File: src/rtl/uart_tx_pkg.sv
// Shared definitions for the UART transmit path: state encoding, line levels
// and a helper that gives the frame length in clk cycles.
package uart_tx_pkg;

  typedef logic [2:0] state_t;

  localparam state_t ST_IDLE   = 3'd0;
  localparam state_t ST_START  = 3'd1;
  localparam state_t ST_DATA   = 3'd2;
  localparam state_t ST_PARITY = 3'd3;
  localparam state_t ST_STOP   = 3'd4;

  localparam logic START_BIT  = 1'b0;
  localparam logic STOP_BIT   = 1'b1;
  localparam logic IDLE_LEVEL = 1'b1;

  // Cycles from start bit to stop bit inclusive.
  function automatic int unsigned frame_len(input int unsigned data_width,
                                            input logic par_en);
    return 32'd2 + data_width + {31'd0, par_en};
  endfunction

endpackage

File: src/rtl/uart_tx_serializer.sv
// Payload shifter for the UART transmitter: holds the latched word, presents
// the current LSB and counts payload bits so the FSM knows when to leave DATA.
module uart_tx_serializer #(
  parameter int data_width = 8
) (
  input  logic                  clk,
  input  logic                  reset,
  input  logic                  load,
  input  logic [data_width-1:0] data,
  input  logic                  shift_en,
  input  logic                  cnt_clr,
  input  logic                  cnt_inc,
  output logic                  data_bit,
  output logic                  ser_done
);

  localparam int CW = $clog2(data_width);
  localparam logic [CW-1:0] LAST = CW'(data_width - 1);

  logic [data_width-1:0] shift;
  logic [CW-1:0]         cnt;

  // Shift register: load on acceptance, move right as each bit is emitted.
  // NOTE: state is updated with non-blocking assignments so every register
  // samples pre-edge values, independent of statement order.
  always_ff @(posedge clk or posedge reset) begin
    if (reset) begin
      shift <= '0;
    end else if (load) begin
      shift <= data;
    end else if (shift_en) begin
      shift <= shift >> 1;
    end
  end

  // Bit counter: cleared on entry to DATA, holds at the last index.
  always_ff @(posedge clk or posedge reset) begin
    if (reset) begin
      cnt <= '0;
    end else if (cnt_clr) begin
      cnt <= '0;
    end else if (cnt_inc && !ser_done) begin
      cnt <= cnt + 1'b1;
    end
  end

  assign data_bit = shift[0];
  assign ser_done = (cnt == LAST);

endmodule

File: src/rtl/uart_tx_frame_ctrl.sv
// UART transmit framing controller: accepts a word, exports it to the parity
// calculator, and emits start/data/parity/stop bits one per baud clock.
// tx_out and busy are registered from the next state, so the line changes on
// the same edge that the FSM changes state.
module uart_tx_frame_ctrl
  import uart_tx_pkg::*;
#(
  parameter int data_width = 8
) (
  input  logic                  clk,
  input  logic                  reset,
  input  logic                  data_valid,
  input  logic [data_width-1:0] p_data,
  input  logic                  par_en,
  input  logic                  par_bit,
  output logic [data_width-1:0] frame_data,
  output logic                  tx_out,
  output logic                  busy
);

  state_t state;
  state_t state_nxt;
  logic   accept;
  logic   par_en_q;
  logic   tx_nxt;
  logic   data_bit;
  logic   ser_done;

  uart_tx_serializer #(
    .data_width(data_width)
  ) u_ser (
    .clk      (clk),
    .reset    (reset),
    .load     (accept),
    .data     (p_data),
    .shift_en (state_nxt == ST_DATA),
    .cnt_clr  (state == ST_START),
    .cnt_inc  (state == ST_DATA),
    .data_bit (data_bit),
    .ser_done (ser_done)
  );

  // Next-state logic; new words are taken only in IDLE or STOP.
  // NOTE: every signal gets a default before the case so no latch is inferred.
  always_comb begin
    state_nxt = state;
    accept    = 1'b0;
    case (state)
      ST_IDLE: begin
        if (data_valid) begin
          accept    = 1'b1;
          state_nxt = ST_START;
        end
      end
      ST_START:  state_nxt = ST_DATA;
      ST_DATA: begin
        if (ser_done) state_nxt = par_en_q ? ST_PARITY : ST_STOP;
      end
      ST_PARITY: state_nxt = ST_STOP;
      ST_STOP: begin
        if (data_valid) begin
          accept    = 1'b1;
          state_nxt = ST_START;
        end else begin
          state_nxt = ST_IDLE;
        end
      end
      default:   state_nxt = ST_IDLE;
    endcase
  end

  // Line level for the state being entered.
  always_comb begin
    tx_nxt = IDLE_LEVEL;
    case (state_nxt)
      ST_START:  tx_nxt = START_BIT;
      ST_DATA:   tx_nxt = data_bit;
      ST_PARITY: tx_nxt = par_bit;
      ST_STOP:   tx_nxt = STOP_BIT;
      default:   tx_nxt = IDLE_LEVEL;
    endcase
  end

  // FSM state and registered outputs.
  always_ff @(posedge clk or posedge reset) begin
    if (reset) begin
      state  <= ST_IDLE;
      tx_out <= IDLE_LEVEL;
      busy   <= 1'b0;
    end else begin
      state  <= state_nxt;
      tx_out <= tx_nxt;
      busy   <= (state_nxt != ST_IDLE);
    end
  end

  // Frame word and parity enable are captured only on acceptance.
  always_ff @(posedge clk or posedge reset) begin
    if (reset) begin
      frame_data <= '0;
      par_en_q   <= 1'b0;
    end else if (accept) begin
      frame_data <= p_data;
      par_en_q   <= par_en;
    end
  end

endmodule

File: config.mk
export PLATFORM = ihp-sg13g2
export DESIGN_NAME = uart_tx_frame_ctrl
export DESIGN_NICKNAME = d
export VERILOG_FILES = /design/src/rtl/uart_tx_pkg.sv /design/src/rtl/uart_tx_serializer.sv /design/src/rtl/uart_tx_frame_ctrl.sv
export SDC_FILE = /design/constraint.sdc
export NUM_CORES = 1
export LEC_CHECK = 0
export BUFFER_PORTS_ARGS = -buffer_cell sg13g2_buf_2
export CORE_AREA = 20 20 83 86
export CTS_BUF_LIST = sg13g2_buf_4
export CTS_CLUSTER_DIAMETER = 40
export CTS_CLUSTER_SIZE = 8
export DETAILED_ROUTE_END_ITERATION = 12
export DIE_AREA = 0 0 103 106
export PLACE_DENSITY = 0.81
export RECOVER_POWER = 25
export SLEW_MARGIN = 20
export SYNTH_ARGS = -nofsm -noshare
export SYNTH_HDL_FRONTEND = slang
export SYNTH_SLANG_ARGS = --single-unit
File: constraint.sdc
create_clock -name clk -period 2.95 [get_ports clk]
set_clock_uncertainty 0.2 [all_clocks]
set_input_delay 0.59 -clock clk [delete_from_list [all_inputs] [get_ports clk]]
set_output_delay 0.59 -clock clk [all_outputs]
set_load 0.01 [all_outputs]
== Word level (Yosys, flattened, before mapping) ==
Index checks and enable logic that the tools add are counted.

* Register bits: 25
* Output and inout bits: 10
* Logic and storage cells: 35

* Add/sub/neg operators: 1
* Eq/ne operators: 8
* Multiplexer cells: 12
* Reduce and logical (&&, ||, !) cells: 7

{| class="wikitable"
|+ Operators with widths
! operator !! count
|-
| 8-bit two-way mux || 2
|-
| 3-bit two-way mux || 5
|-
| 3-bit case mux with 5 select lines || 1
|-
| 3-bit by 2-bit == test with 1-bit output, second input constant || 4
|-
| 3-bit by 1-bit == test with 1-bit output, second input constant || 2
|-
| 3-bit == test, second input constant || 2
|-
| 2-bit nonzero test || 2
|-
| 3-bit by 1-bit adder with 3-bit output, second input constant || 1
|-
| 3-bit zero test || 1
|-
| 1-bit two-way mux || 3
|-
| 1-bit case mux with 3 select lines || 1
|-
| 3-bit nonzero test || 1
|-
| 2-bit OR reduction || 1
|-
| 1-bit logical AND || 1
|-
| 1-bit zero test || 1
|}

== Logic depth before layout (Yosys ltp) ==
Gate-level depths: netlist (run 1).

* Depth in word-level cells: 6
* Mapped depth: 6
* Gate-level depth less buffers: 4

== By module ==
Synthesis (run 1) repeated with hierarchy kept, for this count alone.

* Cells, all modules: 109
* Area, all modules: 2115.6 µm²

{| class="wikitable"
|+ By module, submodules not included
! module !! instances !! cells an instance !! area an instance (µm²) !! seq. area each (µm²)
|-
| uart_tx_frame_ctrl || 1 || 52 || 1157.6 || 685.8
|-
| uart_tx_serializer || 1 || 57 || 958.0 || 538.9
|}

== Worst setup path before layout (run 1) ==
No wires, ideal clock.

* Kind: input -> register
* Start point: input port data_valid
* End point: register frame_data[0]
* Library setup time: 122 ps
* Arrival time: 1189 ps
* Data required time: 2628 ps
* Setup slack: 1439 ps
* Stages on the path: 5
* Path buffers: 2
* Cell sequence: nor2b_1 and2_1 buf_2 buf_2 mux2_1

* Longest elaborated chain between the ends: 2

{| class="wikitable"
|+ Ends and longest elaborated chain
! what !! RTL line !! text
|-
| start, declared || uart_tx_frame_ctrl.sv:12 || <nowiki>input logic data_valid,</nowiki>
|-
| 1-bit two-way mux || uart_tx_frame_ctrl.sv:50, uart_tx_frame_ctrl.sv:61 ||
|-
| 1-bit two-way mux || n/a ||
|-
| end signal, assigned || uart_tx_frame_ctrl.sv:103 || <nowiki>frame_data <= p_data;</nowiki>
|-
| end, declared || uart_tx_frame_ctrl.sv:16 || <nowiki>output logic [data_width-1:0] frame_data,</nowiki>
|}

Every way passes these cells.
A chain may end at the register's enable or synchronous reset.

== Worst setup path after layout (run 1) ==
Same ends and word-level chain as after synthesis.

==> qor.yml, run 1 <==
global_route:
  grt_usage: 0.0512
  grt_pass1_vias: 963
  grt_max_degree: 9
  grt-ovfl-total: 0
  grtUsagemetal4: 0
  grtUsagemetal2: 0.140
  grt_pass1_wl_um: 6040
  grt-busiest-layer: "Metal2"
  grt_util_metal3: 0.0747
  antenna_found_initial: 0
detailed_routing:
  routed_via_density: 6.25
  avgRoutedWirePerCell_um: 24.8
  routed_wl_um: 3840
  drtAntennaViolNets: 0
  drc: 0
  metal2_length_um: 2080
  firstDrtPassIters: 4
  initialDrtViolationCount: 95
  dr_wl_metal4_um: 136
  vias: 969
  wl_metal3_um: 1620
clocking:
  clock_latency_ns: 0.19
  max-clock-path-buffers: 2
  htree_levels: 2
  cts_root_buf: "buf_4"
  path_clk_slew_ns: 0.05
  holdBufCountCts: 0
  cts.sinks: 25
  cts_tree: "built"
  cts_setup_buffers: 0
  numCtsBuffers: 5
  cts_resized: 0
synthesis:
  ys_seq_elements: 25
  syn-instance-count: 124
  synth_flop_cell: "dfrbpq_1"
  syn-num-nets: 137
  yosysSeqAreaShare: 0.566
  ys_warn_count: 1
  avgSynthCellArea_um2: 17.4
  yosysUniqueCellTypes: 24
  syn_area_um2: 2160
critical_path:
  crit_fanout: 8
  critical_path_required_ns: 2.83
  cp.arrival_ns: 1.43
  cp-end-kind: "register"
  crit_type: "in -> reg"
  rrSetupSlack_ns: 1.56
  cp-start-kind: "input port"
sta:
  hold_violations: 0
  tns_ns: 0
  drv_fanout: 0
  fin_ws_ns: 1.40
  slew_headroom: 0.865
  rsz0062_at_grt: "false"
  period_needed_ns: 1.55
  drv_slew: 0
  fmax_mhz: 645
  fin_crit_sh: 0.525
  setup_viol: 0
  worstMarginPinSlew_ns: 0.338
power:
  p_per_area_nw_per_um2: 525
  ir_drop_mv: 4.88
  leakage_nw: 95.8
layout:
  utilization: 0.649
  fin_nets: 167
  area_delta_synth_final_pct: 13.2
  layout-drive-gt1-share: 0.187
  num_antenna_cells: 0
  n_fill_cell: 188
die:
  fp.dieW_um: 103
  nWellTaps: 0
  core_area_um2: 3770
  io_pins: 23
  std_cell_rows: 16
  initial_core_util: 0.573
  dieArea_um2: 10900
  die_h_um: 106
placement:
  dpl.hpwl_um: 2960
  dp_slack_ns: 1.21
  port_buffers: 22
  finalWeightedCongestion: 0.519
flow_run:
  max_cap_viol_count: 0
hold_path:
  hold_path_class: "reg -> reg"
status:
  status: "finished clean"
==> final cells by class <==
type / instances / area, µm² / area share
clock inverters: 3 / 16.3 / 0.00667
inverters: 16 / 87.1 / 0.0356
clock buffers: 5 / 72.6 / 0.0297
repair buffers: 29 / 250 / 0.102
flip-flops and latches: 25 / 1220 / 0.500
multi-input cells: 77 / 797 / 0.325
==> cell families (layout without fill, tap and decap cells) <==
family	after synthesis	count (layout)	share of synthesized area
flip-flops	25	25	0.566
buffers and inverters	22	53	0.0654
AND/OR/NAND/NOR	39	39	0.160
AO/OA/AOI/OAI	30	30	0.141
multiplexers	8	8	0.0671
==> cell usage after synthesis, drive strengths merged, types with 3 or more instances <==
cell type / n / share of area
a21oi: 8 / 0.034
buf: 6 / 0.025
nand2: 9 / 0.030
dfrbpq: 25 / 0.57
mux2: 8 / 0.067
nor4: 3 / 0.015
nand3: 5 / 0.021
nor3: 3 / 0.013
nor2b: 3 / 0.013
nand2b: 4 / 0.017
o21ai: 11 / 0.046
a22oi: 7 / 0.035
nor2: 6 / 0.020
inv: 16 / 0.040
==> report_power, final <==
group	internal, W	total [W]	switching [W]
sequential	0.000685	0.000755	0.0000699
combinational	0.000181	0.000395	0.000214
clock	0.0000656	0.000136	0.0000705
total	0.000932	0.00129	0.000354
==> cell usage in the layout, fill, tap and decap left out <==
| cell | netlist | routed |
|---|---|---|
| a21o_1 | 1 | 1 |
| a21o_2 | 1 | 1 |
| a21oi_1 | 8 | 8 |
| a221oi_1 | 2 | 2 |
| a22oi_1 | 7 | 7 |
| and2_1 | 1 | 1 |
| and3_1 | 1 | 1 |
| and4_2 | 1 | 1 |
| buf_1 | 3 | 7 |
| buf_2 | 2 | 22 |
| buf_4 | 1 | 5 |
| dfrbpq_1 | 25 | 25 |
| inv_1 | 16 | 19 |
| mux2_1 | 8 | 8 |
| nand2_1 | 9 | 9 |
| nand2b_1 | 4 | 4 |
| nand3_1 | 5 | 5 |
| nor2_1 | 6 | 6 |
| nor2b_1 | 3 | 3 |
| nor3_1 | 3 | 3 |
| nor4_1 | 3 | 3 |
| o21ai_1 | 11 | 11 |
| or2_1 | 2 | 2 |
| or3_1 | 1 | 1 |
==> worst paths after layout <==
| check | from | end | cells past startpoint |
|---|---|---|---|
| max | data_valid | frame_data[0] | 5 |
| min in group asynchronous | reset | state[1] | 2 |
| max in group asynchronous | reset | u_ser.shift[4] | 4 |
| max reg2reg | state[1] | frame_data[0] | 5 |
| min reg2reg | frame_data[7] | frame_data[7] | 2 |
| min | frame_data[7] | frame_data[7] | 2 |
==> layer usage <==
layer / vias to the layer above / share of wire
Metal1: 507 / -
Metal4: 2 / 0.035
Metal2: 422 / 0.54
Metal5: - / 0.00052
Metal3: 38 / 0.42
==> state kept, by name, summed over array words and instances, names as in the netlist <==
register / cells
state: 3
u_ser.shift: 8
busy: 1
tx_out: 1
frame_data: 8
par_en_q: 1
u_ser.cnt: 3
==> worst max-delay path: stages <==
cell	delay [ns]
buf_2	0.06
nor2b_1	0.14
and2_1	0.21
buf_1	0.21
mux2_1	0.21
==> per-stage QoR <==
| step | hold slack (ns) | area, µm² | power, W | cells |
|---|---|---|---|---|
| 6_report | 0.106 | 2450 | 0.00129 | 155 |
| 5_1_grt | 0.130 | 2450 | 0.00135 | 155 |
| 3_5_place_dp | 0.100 | 2360 | 0.00115 | 147 |
| 2_1_floorplan | 0.0703 | 2160 | 0.00102 | 124 |
| 4_1_cts | 0.113 | 2450 | 0.00129 | 155 |
| 3_3_place_gp | 0.0862 | 2360 | 0.00113 | 147 |
No activity file was read; power rests on OpenSTA's default activity.
==> run 2, diff against run 1 <==
--- a/config.mk
+++ b/config.mk
@@ -6,13 +6,13 @@
 export NUM_CORES = 1
 export LEC_CHECK = 0
 export BUFFER_PORTS_ARGS = -buffer_cell sg13g2_buf_2
-export CORE_AREA = 20 20 83 86
+export CORE_MARGIN = 20
+export CORE_UTILIZATION = 51
 export CTS_BUF_LIST = sg13g2_buf_4
 export CTS_CLUSTER_DIAMETER = 40
 export CTS_CLUSTER_SIZE = 8
 export DETAILED_ROUTE_END_ITERATION = 12
-export DIE_AREA = 0 0 103 106
-export PLACE_DENSITY = 0.81
+export PLACE_DENSITY = 0.79
 export RECOVER_POWER = 25
 export SLEW_MARGIN = 20
 export SYNTH_ARGS = -nofsm -noshare
==> constraint.sdc (replaced) <==
create_clock -name clk -period 1.35 [get_ports clk]
set_clock_uncertainty 0.2 [all_clocks]
set_input_delay 0.27 -clock clk [delete_from_list [all_inputs] [get_ports clk]]
set_output_delay 0.27 -clock clk [all_outputs]
set_load 0.01 [all_outputs]
==> run 2 against run 1 <==
Die area is 1.2% higher. Non-clock buffer count is 6 higher. Sequential power is 120% higher. Worst hold slack worse by 0.060 ns. Critical path depth is 1 lower. Global-route usage is 0.28 points higher. Largest cell class unchanged. Sequential share of layout area is 0.91 points lower.
==> qor.yml, run 2 (same netlist as run 1, synthesis figures left out) <==
sta:
  slew_headroom: 0.900
  rsz0062_at_grt: "false"
  fmax_mhz: 837
  drv_fanout: 0
  setup_viol: 0
  tns_ns: 0
  drv_slew: 0
  hold_violations: 0
  worstMarginPinSlew_ns: 0.251
  fin_ws_ns: 0.155
  period_needed_ns: 1.19
  fin_crit_sh: 0.885
clocking:
  cts_setup_buffers: 0
  numCtsBuffers: 5
  max-clock-path-buffers: 2
  holdBufCountCts: 0
  htree_levels: 2
  cts_root_buf: "buf_4"
  path_clk_slew_ns: 0.05
  clock_latency_ns: 0.19
  cts_tree: "built"
  cts.sinks: 25
  cts_resized: 0
power:
  leakage_nw: 100
  p_per_area_nw_per_um2: 1140
  ir_drop_mv: 6.13
layout:
  n_fill_cell: 211
  layout_common_cells: "dfrbpq_1, buf_2, inv_1"
  fin_area_um2: 2490
  reg_top3: "frame_data (8), u_ser.shift (8)"
  fin_nets: 173
  area_delta_synth_final_pct: 15.3
  layout-drive-gt1-share: 0.186
  num_antenna_cells: 0
  layout_commonest_cell: "dfrbpq_1"
detailed_routing:
  top_layer_used: "Metal4"
  drc: 0
  metal2_length_um: 2040
  vias: 986
  routed_via_density: 6.12
  dr_wl_metal4_um: 86
  firstDrtPassIters: 4
  wl_metal3_um: 1750
  drtAntennaViolNets: 0
  avgRoutedWirePerCell_um: 24.1
  routed_wl_um: 3870
  initialDrtViolationCount: 68
global_route:
  grt_max_degree: 9
  grt_pass1_wl_um: 6240
  antenna_found_initial: 0
  grt_pass1_vias: 1040
  grt-ovfl-total: 0
  grt_usage: 0.0540
die:
  nWellTaps: 0
  die_h_um: 105
  dieArea_um2: 11100
  core_area_um2: 3920
  fp.dieW_um: 105
  io_pins: 23
  std_cell_rows: 16
  initial_core_util: 0.552
critical_path:
  critical_path_required_ns: 1.23
  regToRegEndpoint: "frame_data[2]"
  r2r_start: "state[1]"
  worstPathCellList: "nor2b_1 > and2_1 > buf_1 > mux2_1"
  cp-end-kind: "register"
  cp.arrival_ns: 1.07
  crit_type: "reg -> reg"
  cp-start-kind: "register"
  ff2ff_path_depth: 4
  cp_slowest_cell: "dfrbpq_1"
  critPathMaxStageDelay_ns: 0.24
  crit_fanout: 8
  rrSetupSlack_ns: 0.16
placement:
  finalWeightedCongestion: 0.499
  placed_area_um2: 2400
  port_buffers: 22
  dp_slack_ns: 0.0662
  dpl.hpwl_um: 3040
hold_path:
  hold_path_class: "in -> reg"
  worstHoldStart: "par_en"
  holdPathEnd: "par_en_q"
  min_path_cells: 3
status:
  status: "finished clean"
flow_run:
  max_cap_viol_count: 0
-- run 2: changes by cell type in the layout (fill, tap and decap cells not counted), sizes merged --
| cell | before | now |
|---|---|---|
| buf | 34 | 40 |
-- run 2: worst max path at each step --
stage	startpoint	to	slack, ns	cells past startpoint
after floorplan	data_valid	frame_data[0]	0.16	5
after global placement	data_valid	frame_data[2]	0.1	5
after detailed placement	data_valid	frame_data[2]	0.07	5
after CTS	u_ser.cnt[0]	u_ser.shift[0]	0.17	5
after global routing	state[1]	u_ser.shift[4]	0.08	5
final	state[1]	frame_data[2]	0.16	4
-- run 2: routing by layer --
metal	up-vias	global-route usage
Metal5	-	0
Metal4	0	0
Metal3	20	0.0860
Metal2	448	0.137
Metal1	518	-
-- run 2: worst max-delay path: cells and delay by family (launching register included) --
family | cells | cell delay, ns
flip-flops | 1 | 0.24
buffers and inverters | 1 | 0.16
multiplexers | 1 | 0.19
AND/OR/NAND/NOR | 2 | 0.30
-- run 2: layout make-up --
cell class	count	area, µm²	share of cell area
clock buffer	5	72.6	0.0291
clock inverter	3	16.3	0.00655
inverter	16	87.1	0.0349
multi-input combinational	77	797	0.320
sequential	25	1220	0.491
timing repair buffer	35	296	0.119
-- run 2: where the power goes --
| group | internal, W | switching [W] | total, W |
|---|---|---|---|
| Combinational | 0.000418 | 0.000465 | 0.000884 |
| Clock | 0.000144 | 0.000160 | 0.000303 |
| Sequential | 0.00150 | 0.000147 | 0.00164 |
| Total | 0.00206 | 0.000772 | 0.00283 |
-- run 2: metrics by stage --
step	hold WS [ns]	util	total power [W]	instances
2_1_floorplan	0.0703	-	0.00223	124
6_report	0.0464	0.636	0.00283	161
5_1_grt	0.0463	0.636	0.00301	161
3_3_place_gp	0.0523	0.613	0.00250	153
3_5_place_dp	0.0546	0.613	0.00253	153
4_1_cts	0.0409	0.636	0.00284	161
==> run 3, diff against run 2 <==
--- a/config.mk
+++ b/config.mk
@@ -12,7 +12,7 @@
 export CTS_CLUSTER_DIAMETER = 40
 export CTS_CLUSTER_SIZE = 8
 export DETAILED_ROUTE_END_ITERATION = 12
-export PLACE_DENSITY = 0.79
+export PLACE_DENSITY_LB_ADDON = 0.05
 export RECOVER_POWER = 25
 export SLEW_MARGIN = 20
 export SYNTH_ARGS = -nofsm -noshare
==> run 3 against run 2 <==
Maximum frequency fell by 2.2%. Global-route usage is essentially flat. Final cell count is 0.62% lower. Sequential power about the same. Worst hold slack barely moved. Setup slack worse by 0.027 ns. Via count decreased by 1.7%. Clock power about the same. Die area is the same. Critical path type unchanged. Critical endpoint is now u_ser.shift[2]. Highest routed layer unchanged.
==> qor.yml, run 3 (same netlist as run 1, synthesis figures left out) <==
detailed_routing:
  firstDrtPassIters: 4
  vias: 969
  avgRoutedWirePerCell_um: 24.0
  routed_via_density: 6.06
  drc: 0
  drtAntennaViolNets: 0
  metal2_length_um: 1880
  wl_metal3_um: 1850
  dr_wl_metal4_um: 118
  routed_wl_um: 3850
  initialDrtViolationCount: 48
clocking:
  holdBufCountCts: 0
  path_clk_slew_ns: 0.05
  max-clock-path-buffers: 2
  htree_levels: 2
  cts_tree: "built"
  cts_setup_buffers: 0
  cts_resized: 0
  cts_root_buf: "buf_4"
  clock_latency_ns: 0.20
  cts.sinks: 25
  numCtsBuffers: 5
status:
  status: "finished clean"
sta:
  rsz0062_at_grt: "false"
  drv_fanout: 0
  fin_crit_sh: 0.905
  worstMarginPinSlew_ns: 0.213
  setup_viol: 0
  tns_ns: 0
  hold_violations: 0
  period_needed_ns: 1.22
  drv_slew: 0
  slew_headroom: 0.915
  fmax_mhz: 819
global_route:
  grt_usage: 0.0538
  grt_pass1_wl_um: 6250
  grt_max_degree: 9
  antenna_found_initial: 0
  grt-ovfl-total: 0
  grt_pass1_vias: 1046
critical_path:
  crit_fanout: 6
  critical_path_required_ns: 1.22
  cp.arrival_ns: 1.09
  critPathMaxStageDelay_ns: 0.24
  crit_type: "reg -> reg"
  cp_slowest_cell: "dfrbpq_1"
  cp-end-kind: "register"
  cpMostUsedCell: "o21ai_1"
  cp-start-kind: "register"
  worstPathCellList: "and3_1 > o21ai_1 > a21o_2 > o21ai_1"
layout:
  reg_top3: "frame_data (8), u_ser.shift (8)"
  ff_latch_area_um2: 1220
  layout_common_cells: "dfrbpq_1, buf_2, inv_1"
  fin_cells: 160
  layout-drive-gt1-share: 0.194
  area_delta_synth_final_pct: 15.0
  num_antenna_cells: 0
  layout_commonest_cell: "dfrbpq_1"
  multiInputGateArea_um2: 797
  fin_nets: 172
  n_fill_cell: 200
power:
  p_clk_frac: 0.108
  ir_drop_mv: 14.3
  leakage_nw: 103
  seqPwrFrac: 0.582
  p_int_w: 0.00205
  combPwrFrac: 0.310
  p_per_area_nw_per_um2: 1130
  switchingPower_w: 0.000767
  switching_share: 0.272
die:
  fp.dieW_um: 105
  die_h_um: 105
  std_cell_rows: 16
  dieArea_um2: 11100
  core_area_um2: 3920
  io_pins: 23
  initial_core_util: 0.552
  nWellTaps: 0
flow_run:
  max_cap_viol_count: 0
placement:
  dpl.hpwl_um: 2980
  port_buffers: 22
  finalWeightedCongestion: 0.506
  dp_cells: 152
hold_path:
  hold_path_class: "in -> reg"
[run 3: cell count changes in the layout (fill, tap and decap cells not counted), sizes merged]
cell  delta
buf      -1
[run 3: power groups by stage]
stage	clock network (W)	logic (W)	registers, W
after global routing	0.000339	0.000970	0.00167
after CTS	0.000317	0.000875	0.00164
after global placement	0	0.000855	0.00164
final	0.000305	0.000875	0.00164
after detailed placement	0	0.000870	0.00165
after floorplan	0	0.000585	0.00164
[run 3: cell type report]
class / instances / area share
sequential: 25 / 0.492
multi-input combinational: 77 / 0.320
clock inverter: 3 / 0.00656
inverter: 16 / 0.0350
clock buffer: 5 / 0.0292
timing repair buffer: 34 / 0.117
[run 3: path summary, 6_finish.rpt]
kind	start	cells after the start	slack, ns	to
setup / recovery	u_ser.cnt[0]	4	0.13	u_ser.shift[2]
setup reg to reg	u_ser.cnt[0]	4	0.13	u_ser.shift[2]
hold / removal	p_data[7]	3	0.05	u_ser.shift[7]
min in group asynchronous	reset	2	0.23	frame_data[7]
max in group asynchronous	reset	3	0.43	tx_out
hold reg to reg	u_ser.shift[3]	2	0.11	u_ser.shift[3]
[run 3: layer usage]
layer	track usage	vias up	part of all wire
Metal5	0	-	0
Metal4	0	0	0.031
Metal1	-	520	-
Metal3	0.0867	24	0.48
Metal2	0.135	425	0.49
[run 3: worst max-delay path: cells and delay by family, from the launching register on]
kind	cells	cell delay (ns)
AO/OA/AOI/OAI	3	0.43
flip-flops	1	0.24
AND/OR/NAND/NOR	1	0.22
[run 3: stage by stage]
stage               setup WS, ns  hold slack [ns]  area (µm²)  power (W)  utilization
floorplan                  0.159           0.0703        2160    0.00223            -
global placement          0.0980           0.0945        2400    0.00250        0.613
detailed placement        0.0534           0.0954        2400    0.00252        0.613
CTS                        0.143           0.0356        2490    0.00284        0.635
global route              0.0913           0.0324        2490    0.00298        0.635
finish                     0.128           0.0466        2490    0.00282        0.635
